### config.mk
export PLATFORM = asap7
export DESIGN_NAME = dvs_event_sequencer
export DESIGN_NICKNAME = d
export VERILOG_FILES = /design/src/rtl/dvs_ravens_pkg.sv /design/src/rtl/dvs_event_fifo.sv /design/src/rtl/dvs_event_sequencer.sv
export SDC_FILE = /design/constraint.sdc
export NUM_CORES = 1
export LEC_CHECK = 0
export BUFFER_PORTS_ARGS = -buffer_cell BUFx2_ASAP7_75t_R
export CAP_MARGIN = 20
export CORE_ASPECT_RATIO = 0.8
export CORE_MARGIN = 1
export CORE_UTILIZATION = 51
export CORNER = TC
export CTS_CLUSTER_DIAMETER = 5
export DETAILED_ROUTE_END_ITERATION = 6
export HOLD_SLACK_MARGIN = 5.0
export PLACE_DENSITY = 0.79
export SYNTH_ARGS = -nofsm -noshare
export SYNTH_HDL_FRONTEND = slang
export SYNTH_SLANG_ARGS = --single-unit
### constraint.sdc
# times in ps, capacitances in fF
create_clock -name clk -period 730 [get_ports clk]
set_input_delay 146 -clock clk [delete_from_list [all_inputs] [get_ports clk]]
set_output_delay 146 -clock clk [all_outputs]
set_load 10 [all_outputs]
### src/rtl/dvs_ravens_pkg.sv
// dvs_ravens_pkg: sensor geometry, interface clock and event/FSM types shared by the DVS sequencer blocks
package dvs_ravens_pkg;
  localparam int DVS_WIDTH_PXLS = 346;
  localparam int DVS_HEIGHT_PXLS = 260;
  localparam int CLK_PERIOD_NS = 10;
  typedef struct packed {
    logic [8:0] x;
    logic [8:0] y;
    logic       pol;
  } dvs_event_t;
  typedef enum logic {NO_ROW, ROW} seq_state_t;
endpackage

### src/rtl/dvs_event_fifo.sv
// dvs_event_fifo: synchronous FIFO with fall-through head, level output and push+pop when full
//   clk, rst_n      clock, asynchronous active-low reset
//   push, din       write request and data (ignored when no room)
//   ready           consumer accepts head; pops when valid
//   can_push        room for a push this cycle (counts a same-cycle pop)
//   valid, head     head present and its data (read straight from storage)
//   level           occupancy
//   hold            registered level >= DEPTH-1
module dvs_event_fifo #(
  parameter int DEPTH = 4,
  parameter int W = 19,
  localparam int LW = $clog2(DEPTH) + 1
) (
  input  logic          clk,
  input  logic          rst_n,
  input  logic          push,
  input  logic [W-1:0]  din,
  input  logic          ready,
  output logic          can_push,
  output logic          valid,
  output logic [W-1:0]  head,
  output logic [LW-1:0] level,
  output logic          hold
);
  localparam int AW = $clog2(DEPTH);
  logic [W-1:0] mem [DEPTH];
  logic [AW-1:0] wr_ptr, rd_ptr;
  logic pop, wr;
  logic [LW-1:0] level_nx;
  assign valid = level != '0;
  assign pop = valid && ready;
  assign can_push = level < LW'(DEPTH) || pop;
  assign wr = push && can_push;
  assign level_nx = level + LW'(wr) - LW'(pop);
  assign head = mem[rd_ptr];
  always_ff @(posedge clk or negedge rst_n) begin
    if (!rst_n) begin
      mem <= '{default: '0};
      wr_ptr <= '0;
      rd_ptr <= '0;
      level <= '0;
      hold <= 1'b0;
    end else begin
      if (wr) mem[wr_ptr] <= din;
      wr_ptr <= wr ? wr_ptr + 1'b1 : wr_ptr;
      rd_ptr <= pop ? rd_ptr + 1'b1 : rd_ptr;
      level <= level_nx;
      hold <= level_nx >= LW'(DEPTH - 1);
    end
  end
endmodule

### src/rtl/dvs_event_sequencer.sv
// dvs_event_sequencer: assembles AER Y/X words into pixel events and queues them on a valid/ready port
//   Optional feature macro: DVS_EVENT_TIMESTAMP_EN (adds timestamp counter and evt_ts port)
//   clk, rst_n                  clock, asynchronous active-low reset
//   rx_valid, aer_rx, xsel_rx   receiver word strobe, word, X/Y select
//   rx_hold                     stall request to the receiver
//   evt_valid, evt_ready        event handshake
//   evt_x, evt_y, evt_pol       head event fields; evt_ts head timestamp (feature only)
//   drop_cnt                    saturating count of dropped words/events
//   fifo_level                  current FIFO occupancy
module dvs_event_sequencer
  import dvs_ravens_pkg::*;
#(
  parameter int FIFO_DEPTH = 4,
  parameter int DROP_CNT_W = 8,
  parameter int TS_WIDTH = 16,
  localparam int LW = $clog2(FIFO_DEPTH) + 1
) (
  input  logic                  clk,
  input  logic                  rst_n,
  input  logic                  rx_valid,
  input  logic [9:0]            aer_rx,
  input  logic                  xsel_rx,
  output logic                  rx_hold,
  output logic                  evt_valid,
  input  logic                  evt_ready,
  output logic [8:0]            evt_x,
  output logic [8:0]            evt_y,
  output logic                  evt_pol,
`ifdef DVS_EVENT_TIMESTAMP_EN
  output logic [TS_WIDTH-1:0]   evt_ts,
`endif
  output logic [DROP_CNT_W-1:0] drop_cnt,
  output logic [LW-1:0]         fifo_level
);
`ifdef DVS_EVENT_TIMESTAMP_EN
  localparam int TS_EN = 1;
`else
  localparam int TS_EN = 0;
`endif
  localparam int W = $bits(dvs_event_t) + TS_EN * TS_WIDTH;
  seq_state_t state;
  logic [8:0] row_y, x_w, y_w;
  logic is_x, is_y, y_ok, x_ok, push, can_push, drop;
  dvs_event_t ev, h;
  logic [W-1:0] din, head;
  assign y_w = aer_rx[8:0];
  assign x_w = aer_rx[9:1];
  assign is_x = rx_valid && xsel_rx;
  assign is_y = rx_valid && !xsel_rx;
  assign y_ok = y_w < 9'(DVS_HEIGHT_PXLS);
  assign x_ok = x_w < 9'(DVS_WIDTH_PXLS);
  assign push = is_x && state == ROW && x_ok;
  // covers bad Y, X without a row, out-of-range X, and X with no FIFO room
  assign drop = (is_y && !y_ok) || (is_x && !(push && can_push));
  assign ev = '{x: x_w, y: row_y, pol: aer_rx[0]};
`ifdef DVS_EVENT_TIMESTAMP_EN
  logic [TS_WIDTH-1:0] ts_cnt;
  assign din = {ev, ts_cnt};
  assign {h, evt_ts} = head;
  always_ff @(posedge clk or negedge rst_n) begin
    if (!rst_n) ts_cnt <= '0;
    else ts_cnt <= ts_cnt + 1'b1;
  end
`else
  assign din = ev;
  assign h = head;
`endif
  assign evt_x = h.x;
  assign evt_y = h.y;
  assign evt_pol = h.pol;
  always_ff @(posedge clk or negedge rst_n) begin
    if (!rst_n) begin
      state <= NO_ROW;
      row_y <= '0;
      drop_cnt <= '0;
    end else begin
      if (is_y) state <= y_ok ? ROW : NO_ROW;
      if (is_y && y_ok) row_y <= y_w;
      if (drop && drop_cnt != '1) drop_cnt <= drop_cnt + 1'b1;
    end
  end
  dvs_event_fifo #(.DEPTH(FIFO_DEPTH), .W(W)) u_fifo (
    .clk(clk),
    .rst_n(rst_n),
    .push(push),
    .din(din),
    .ready(evt_ready),
    .can_push(can_push),
    .valid(evt_valid),
    .head(head),
    .level(fifo_level),
    .hold(rx_hold)
  );
endmodule
# Word level (Yosys, flattened, before mapping)
# Index checks and enable logic that the tools add are counted.
[totals] inputBits=15 register_bits=102 wordCells=50 out_inout_bits=32
[classes] n_addsub=5 mux=7 n_bitwise=2 reduce_logical=17 eq_ne=1 n_lt_le_gt_ge=7
[op_table] op="$bwmux 76" count=1
[op_table] op="$mux 19" count=3
[op_table] op="$bmux 19 s2" count=1
[op_table] op="$demux 19 s2" count=1
[op_table] op="$lt 9x9->1 const B" count=2
[op_table] op="$logic_and 1x1->1" count=11
[op_table] op="$add 8x1->8 const B" count=1
[op_table] op="$ne 8x8->1 const B" count=1
[op_table] op="$ge 3x3->1 const B" count=2
[op_table] op="$not 2->3" count=2
[op_table] op="$add 2x1->2 const B" count=2
[op_table] op="$add 3x1->3" count=1
[op_table] op="$ge 3x2->1 const B" count=1
[op_table] op="$logic_not 1->1" count=3
[op_table] op="$lt 3x1->1 const B" count=1
[op_table] op="$lt 3x3->1 const B" count=1
[op_table] op="$reduce_bool 3->1" count=1
[op_table] op="$sub 3x1->3" count=1
[op_table] op="$logic_or 1x1->1" count=2
[op_table] op="$mux 1" count=1

# Depth between registers and ports, before layout
# Gate-level depths: netlist of run 1.
[logic_depth] word_depth=8 depth_mapped=10 ltp_nobuf=9

# Cells and area by module
# From an unflattened synthesis of run 1, not the netlist that was laid out.
[unflattened] cells_unflattened=541 hier_area_um2=77.041
[by_module_without_submodules] module="dvs_event_fifo" n_inst=1 seq_area_each_um2=31.843 area_per_inst_um2=63.569 cells_per_inst=447
[by_module_without_submodules] module="dvs_event_sequencer" n_inst=1 seq_area_each_um2=6.823 area_per_inst_um2=13.472 cells_per_inst=94

# Least setup slack after synthesis of run 1
# No wires, ideal clock.
[synth_path] path_kind="input to register" from="input aer_rx[8]" to="register u_fifo.hold" path_buffers=2 t_required_ps=711.2 arrival_time_ps=375.5 setup_ps=18.8 path_stages=10 slack_ps=335.7 path_cell_list="BUFx6f > AO21x1 > AO22x2 > BUFx6f > OR3x1 > NOR2x1 > FAx1 > INVx1 > MAJx2 > OR3x1"
[synth_via] elab_chain_cells=6
[synth_rtl] element="start, declared" line_no="dvs_event_sequencer.sv:21" text="input logic [9:0] aer_rx,"
[synth_rtl] element="$lt 9x9->1" line_no="dvs_event_sequencer.sv:51" text="assign x_ok = x_w < 9'(DVS_WIDTH_PXLS);"
[synth_rtl] element="$logic_and 1x1->1" line_no="dvs_event_sequencer.sv:52" text="assign push = is_x && state == ROW && x_ok;"
[synth_rtl] element="$logic_and 1x1->1" line_no="dvs_event_fifo.sv:33" text="assign wr = push && can_push;"
[synth_rtl] element="$add 3x1->3" line_no="dvs_event_fifo.sv:34" text="assign level_nx = level + LW'(wr) - LW'(pop);"
[synth_rtl] element="$sub 3x1->3" line_no="dvs_event_fifo.sv:34"
[synth_rtl] element="named net u_fifo.level_nx[2]" line_no="dvs_event_fifo.sv:29" text="logic [LW-1:0] level_nx;"
[synth_rtl] element="$ge 3x2->1" line_no="dvs_event_fifo.sv:48" text="hold <= level_nx >= LW'(DEPTH - 1);"
[synth_rtl] element="end signal, assigned" line_no="dvs_event_fifo.sv:48"
[synth_rtl] element="end, declared" line_no="dvs_event_fifo.sv:23" text="output logic hold"
# The timed path passes the listed nets, and every way through them passes these cells.
# A chain may end at the register's enable or synchronous reset.

# Worst setup path in the final report of run 1
[layout_path] from="register u_fifo.rd_ptr[0]" to="output evt_y[0]"
[layout_via] elab_chain_cells=4
[layout_rtl] element="start, declared" line_no="dvs_event_fifo.sv:27" text="logic [AW-1:0] wr_ptr, rd_ptr;"
[layout_rtl] element="start signal, assigned" line_no="dvs_event_fifo.sv:46" text="rd_ptr <= pop ? rd_ptr + 1'b1 : rd_ptr;"
[layout_rtl] element="$not 2->3 (not written as such)" line_no="dvs_event_fifo.sv:35" text="assign head = mem[rd_ptr];"
[layout_rtl] element="$bmux 19 s2" line_no="dvs_event_fifo.sv:35"
[layout_rtl] element="$mux 19 (not written as such) (2 in series)" line_no="dvs_event_fifo.sv:35"
[layout_rtl] element="end, declared" line_no="dvs_event_sequencer.sv:27" text="output logic [8:0] evt_y,"
# No other way between the ends. The select of a mux whose other input is x is not followed.

==> results of run 1 <==
==> cell usage after synthesis <==
| library cell | number |
|---|---|
| OR3x1 | 8 |
| NAND2x1 | 55 |
| FAx1 | 1 |
| OA211x2 | 23 |
| BUFx12f | 1 |
| NOR3x1 | 1 |
| INVx1 | 53 |
| AOI21x1 | 40 |
| INVx2 | 1 |
| AND2x2 | 59 |
| AND3x1 | 9 |
| AND2x4 | 1 |
| BUFx3 | 10 |
| AO21x1 | 50 |
| AO22x2 | 1 |
| AOI221x1 | 3 |
| NOR2x1 | 17 |
| XNOR2x2 | 5 |
| BUFx4f | 1 |
| DFFASRHQNx1 | 102 |
| OAI21x1 | 13 |
| AO21x2 | 1 |
| NOR2x2 | 1 |
| OR2x2 | 17 |
| OR4x2 | 1 |
| MAJx2 | 1 |
| OA21x2 | 34 |
| OR5x1 | 7 |
| AND5x1 | 1 |
| AND4x1 | 3 |
| BUFx2 | 27 |
| OR4x1 | 5 |
| OA31x2 | 2 |
| TIEHIx1 | 1 |
| BUFx6f | 5 |
==> flip-flops by register name (all words and copies together) (netlist names) <==
name / flops
drop_cnt: 8
row_y: 9
state: 1
u_fifo.hold: 1
u_fifo.level: 3
u_fifo.mem: 76
u_fifo.rd_ptr: 2
u_fifo.wr_ptr: 2
==> where the power goes <==
| group | total [mW] | internal (mW) | switching [mW] |
|---|---|---|---|
| Sequential | 0.310 | 0.260 | 0.0499 |
| Clock | 0.100 | 0.0451 | 0.0552 |
| Combinational | 0.502 | 0.207 | 0.295 |
| Total | 0.912 | 0.512 | 0.400 |
==> worst reg2reg max path, delay by kind of cell (launching register included) <==
family          cells  stage delay [ps]
compound gates      2               56
buf+inv             1               15
simple gates        2              202
flops               1               63
==> worst max path at each step <==
| stage | from | cells after the start | end |
|---|---|---|---|
| after CTS | u_fifo.rd_ptr[0] | 5 | evt_y[8] |
| after floorplan | aer_rx[8] | 10 | u_fifo.hold |
| after global routing | u_fifo.rd_ptr[0] | 5 | evt_y[6] |
| final | u_fifo.rd_ptr[0] | 5 | evt_y[0] |
| after global placement | aer_rx[7] | 6 | u_fifo.mem[46] |
| after detailed placement | aer_rx[7] | 6 | u_fifo.mem[40] |
==> final cells by class <==
type	instances	area [sq um]
Clock buffer	13	1.68
Clock inverter	3	0.277
Fill cell	768	66.0
Inverter	54	2.38
Multi-Input combinational cell	359	35.9
Sequential cell	102	38.7
Tap cell	82	2.39
Tie cell	102	4.46
Timing Repair Buffer	49	3.63
==> routing by layer <==
layer	track usage, %	vias to the layer above
M7	0	-
M1	-	1974
M4	3.18	40
M6	0	0
M5	1.40	0
M2	21.1	3089
M3	18.1	366
==> kinds of logic after synthesis <==
kind of cell / after synthesis / share of synthesized area (%)
AO/OA/AOI/OAI: 167 / 22.2
XOR/XNOR: 5 / 0.991
adder cells (fa/ha/maj): 2 / 0.414
buffers and inverters: 98 / 7.82
flip-flops: 102 / 47.8
other: 1 / 0.0540
AND/OR/NAND/NOR: 185 / 20.7
==> out/metrics.cfg, run 1 <==
[outcome]
status = completed

[timing]
rsz0062_at_grt = false
setup_viol_count_final = 0
maxSlewViolCount = 0
period_minus_slack_ps = 508
worstMarginPinSlew_ps = 248
period_share_pct = 69.5
slew_headroom_pct = 22.5
hold_violations = 0
worst_slack_ps = 222
timing.hold.ws_ps = 64.2
setup_tns_ps = 0
finClkSkew_ps = 4.89
fmax_ghz = 1.97

[finish]
final_cells = 764
n_antenna_cell = 0
design_area_sq_um = 89.4
final_nets = 693
drive_gt1_share_pct = 31.1
fin_util_pct = 57.5
syn_to_final_growth_pct = 10.4
final_cell_mix = 102 x DFFASRHQNx1, 102 x TIEHIx1, 59 x AND2x2

[grt]
grt_pass1_wl_mm = 2.49
grt_max_degree = 69
grt_pass1_vias = 5063
grt-ovfl-total = 0
grt_usage_pct = 8.95

[yosys]
synth_top_area_share_pct = 47.8
yosys.area.top_type = DFFASRHQNx1
netlist-cell-type-count = 35
synth.top_cells.by_area = DFFASRHQNx1 48%, AND2x2 6.4%, NAND2x1 5.9%
synth-seq-cells = 102
syn_area_sq_um = 80.9
yosysSeqAreaShare_pct = 47.8
yosysWarnings = 1
synth.avg_cell_area_sq_um = 0.145
synthCells = 560

[pwr]
ir_drop_mv = 4.81
power_density_nw_per_um2 = 10200
p_total_mw = 0.912
p_leak_nw = 58.0

[critical_path]
cp_max_fo = 66
r2r_slack_ps = 376
critPathKind = register to output port
regToRegStartpoint = u_fifo.level[2]
crit_chain = BUFx3 > OR2x2 > OAI21x1 > AO21x1 > BUFx2
r2r-end = u_fifo.mem[27]
worstSetupStartpointType = register
endpoint_kind = output port
cp.required_ps = 584
critical-path-max-stage-delay_ps = 91
arrival_ps = 362
cp_slowest_cell = BUFx3
cpLargestDelayFamily = buffers and inverters
worst_r2r_path_depth = 5
worst-path-buf-inv = 2

[route]
drt.antenna.violating_nets = 0
drc_errors = 0
route.m3.wl_um = 770
wl_mm = 1.53
drtIter0Drc = 104
wl_m4_um = 184
vias_per_cell = 7.16
maxUsedRoutingLayer = M5
wl_per_cell_um = 2.00
drt_first_pass_iters = 3
vias = 5469
wl_m2_um = 548

[clock_network]
root_buffer = BUFx4
cts_tree = built
clk_path_buf_depth = 2
cts_buffers = 9
h-tree-depth = 3
ctsResizeCount = 0
clock_latency_ps = 68
cts.clk_slew.worst_paths_ps = 30
cts_hold_repair.buffers = 0
cts_setup_buffers = 0
cts_sinks = 102

[min_path]
hold_start = state
holdPathEnd = state
hp-class = register to register
min_path_cells = 1

[floorplan]
start_util_pct = 52.1
ios = 47
core_sq_um = 155
die_w_um = 16.1
rows = 41
dieHeight_um = 13.3
dieArea_sq_um = 213

[place]
io_buffers = 46
gp_congestion = 0.548
dpl-instance-area_sq_um = 87.4
dp_hpwl_mm = 1.01
preCtsSetupSlack_ps = 237
place_inst = 748

[run]
max_cap_viol_count = 0

Power figures use the tool's default switching activity.
==> run 2, diff against run 1 <==
--- a/config.mk
+++ b/config.mk
@@ -5,6 +5,7 @@
 export SDC_FILE = /design/constraint.sdc
 export NUM_CORES = 1
 export LEC_CHECK = 0
+export ABC_AREA = 1
 export BUFFER_PORTS_ARGS = -buffer_cell BUFx2_ASAP7_75t_R
 export CAP_MARGIN = 20
 export CORE_ASPECT_RATIO = 0.8
==> constraint.sdc (replaced) <==
# times in ps, capacitances in fF
create_clock -name clk -period 530 [get_ports clk]
set_input_delay 106 -clock clk [delete_from_list [all_inputs] [get_ports clk]]
set_output_delay 106 -clock clk [all_outputs]
set_load 10 [all_outputs]
==> out/metrics.cfg, run 2 <==
[clock_network]
cts.clk_slew.worst_paths_ps = 27  ; -2 ps
cts_tree = built
cts_buffers = 9  ; unchanged
cts_sinks = 102  ; unchanged
clk_path_buf_depth = 2  ; unchanged
h-tree-depth = 3  ; unchanged
root_buffer = BUFx4
cts_hold_repair.buffers = 0  ; unchanged
clock_latency_ps = 66  ; about the same
ctsResizeCount = 0  ; unchanged
cts_setup_buffers = 0  ; unchanged

[finish]
final_cell_mix = 113 x NAND2x1, 102 x DFFASRHQNx1, 102 x TIEHIx1
layout_commonest_cell = NAND2x1
n_antenna_cell = 0  ; unchanged
drive_gt1_share_pct = 25.4  ; -5.7 points
top_register = u_fifo.mem
design_area_sq_um = 87.9  ; -1.6%
final_nets = 676  ; -2.5%
syn_to_final_growth_pct = 12.5
reg.largest.list = u_fifo.mem: 76 flops, row_y: 9 flops, drop_cnt: 8 flops
largest_reg_flops = 76  ; unchanged

[yosys]
yosysWarnings = 1  ; unchanged
yosysSeqAreaShare_pct = 49.5  ; +1.7 points
synth-async-reset-ratio_pct = 100  ; unchanged
yosys.area.top_type = DFFASRHQNx1
synth.top_cells.by_area = DFFASRHQNx1 49%, NAND2x1 13%, AO21x1 10%
synthCells = 528  ; -5.7%
synth-seq-cells = 102  ; unchanged
synthTopCellsByCount = 113 x NAND2x1, 102 x DFFASRHQNx1, 89 x AO21x1
synth_top_area_share_pct = 49.5  ; +1.7 points
syn_area_sq_um = 78.2  ; -3.4%
synth_most_common_cell = NAND2x1
synth.avg_cell_area_sq_um = 0.148  ; +2.4%
netlist-cell-type-count = 25  ; -29%
ys.flop_type = DFFASRHQNx1

[floorplan]
dieArea_sq_um = 207  ; -2.9%
rows = 40  ; -2.4%
start_util_pct = 52.6  ; +0.50 points
ios = 47  ; unchanged
core_sq_um = 149  ; -4.3%
dieHeight_um = 13.1  ; -1.5%
die_w_um = 15.8  ; -1.5%

[run]
max_cap_viol_count = 0  ; unchanged

[place]
dpl-instance-area_sq_um = 85.9  ; -1.7%
gp_congestion = 0.560  ; +2.2%
io_buffers = 46  ; unchanged
dp_hpwl_um = 924  ; -8.2%

[timing]
hold_violations = 0  ; unchanged
period_minus_slack_ps = 471
setup_tns_ps = 0  ; unchanged
period_share_pct = 88.8
setup_viol_count_final = 0  ; unchanged
fmax_ghz = 2.12
slew_headroom_pct = 40.8  ; +18 points
finClkSkew_ps = 4.25  ; -0.636 ps
rsz0062_at_grt = false
worstMarginPinSlew_ps = 189  ; -58.5 ps
maxSlewViolCount = 0  ; unchanged

[grt]
grt_max_degree = 54  ; -22%
grt_pass1_vias = 4792  ; -5.4%
grt-ovfl-total = 0  ; unchanged
grt_usage_pct = 8.74  ; -0.21 points
grt_pass1_wl_mm = 2.33  ; -6.6%

[pwr]
swShare_pct = 43.4  ; -0.50 points
ir_drop_mv = 4.44  ; -7.7%
p_clk_share_pct = 10.9  ; about the same
p_sw_mw = 0.562  ; +40%
power_density_nw_per_um2 = 14700  ; +44%
p_leak_nw = 55.0  ; -5.3%
p_int_mw = 0.733  ; +43%
pwr-share-seq_pct = 34.7  ; +0.7 points
pwr-share-comb_pct = 54.4  ; -0.6 points

[route]
wl_per_cell_um = 1.89  ; -5.8%
drt_first_pass_iters = 3  ; unchanged
wl_mm = 1.41  ; -8.2%
drc_errors = 0  ; unchanged
drt.antenna.violating_nets = 0  ; unchanged
drtIter0Drc = 73  ; -30%
vias_per_cell = 6.81  ; -4.8%
vias = 5077  ; -7.2%

[critical_path]
endpoint_kind = output port
cp.required_ps = 424  ; -160 ps
arrival_ps = 365  ; +3 ps
critPathKind = register to output port
cp_max_fo = 21  ; -68%
worstSetupStartpointType = register

[outcome]
status = completed

[min_path]
hp-class = primary input to async pin

-- run 2: cell count changes in the layout (fill, tap and decap cells not counted), sizes merged, moves of 23 or more --
cell	before	now
AND2	60	5
OA21	34	75
AOI21	40	2
AO21	51	89
OA211	23	0
NAND2	55	117
-- run 2: path summary, 6_finish.rpt --
kind                                  startpoint             end  slack (ps)  depth (start not counted)
worst max-delay path            u_fifo.rd_ptr[0]        evt_x[5]          59                          6
worst min-delay path                       rst_n  u_fifo.mem[25]          54                          1
worst max register to register   u_fifo.level[2]  u_fifo.mem[26]         182                          6
worst min register to register       drop_cnt[6]     drop_cnt[6]          56                          1
max in group asynchronous                  rst_n  u_fifo.mem[36]         338                          2
min in group clk                     drop_cnt[6]     drop_cnt[6]          56                          1
-- run 2: per-layer routing --
metal / wire length [um] / share of wire [%] / up-vias / track usage [%]
M5: 18 / 1.3 / 0 / 1.27
M2: 528 / 38 / 2850 / 20.4
M7: 0 / 0 / - / 0
M6: 0 / 0 / 0 / 0
M1: - / - / 1877 / -
M4: 159 / 11 / 27 / 3.27
M3: 697 / 50 / 323 / 17.9
-- run 2: cell families after synthesis --
logic type      after synthesis  share of synthesized area (%)
compound gates              183                           22.6
simple gates                159                           19.3
flops                       102                           49.5
buf+inv                      70                           5.91
xor+xnor                     11                           2.26
fa+ha+maj                     2                          0.429
other cells                   1                         0.0559
-- run 2: metrics by stage --
step	power (mW)	std cells	setup WS [ps]	utilization (%)	hold slack (ps)
after floorplan	1.06	629	201	-	54.8
after global placement	1.15	729	124	57.8	56.4
after detailed placement	1.16	729	120	57.8	57.5
after CTS	1.30	745	61.4	59.1	56.3
after global routing	1.34	745	43.7	59.1	58.0
final	1.30	745	59.3	59.1	54.5
-- run 2: power by group through the flow --
stage | Combinational, mW | Clock, mW | Sequential (mW)
final | 0.705 | 0.141 | 0.449
after global routing | 0.734 | 0.148 | 0.455
after CTS | 0.708 | 0.142 | 0.449
after detailed placement | 0.706 | 0 | 0.456
after global placement | 0.701 | 0 | 0.454
after floorplan | 0.618 | 0 | 0.446
-- run 2: worst max-delay path: stages, from the launching register on --
cell	delay [ps]
DFFASRHQNx1	59
BUFx3	38
INVx1	77
AO21x1	41
AO21x1	24
NAND2x1	13
BUFx2	38
-- run 2: layout make-up --
class	instances	area (sq um)
flip-flops and latches	102	38.7
repair buffers	51	3.86
clock buffers	15	1.95
well taps	80	2.33
multi-input cells	355	34.8
fillers	780	60.8
clock inverters	1	0.0729
tie cells	102	4.46
inverters	39	1.74
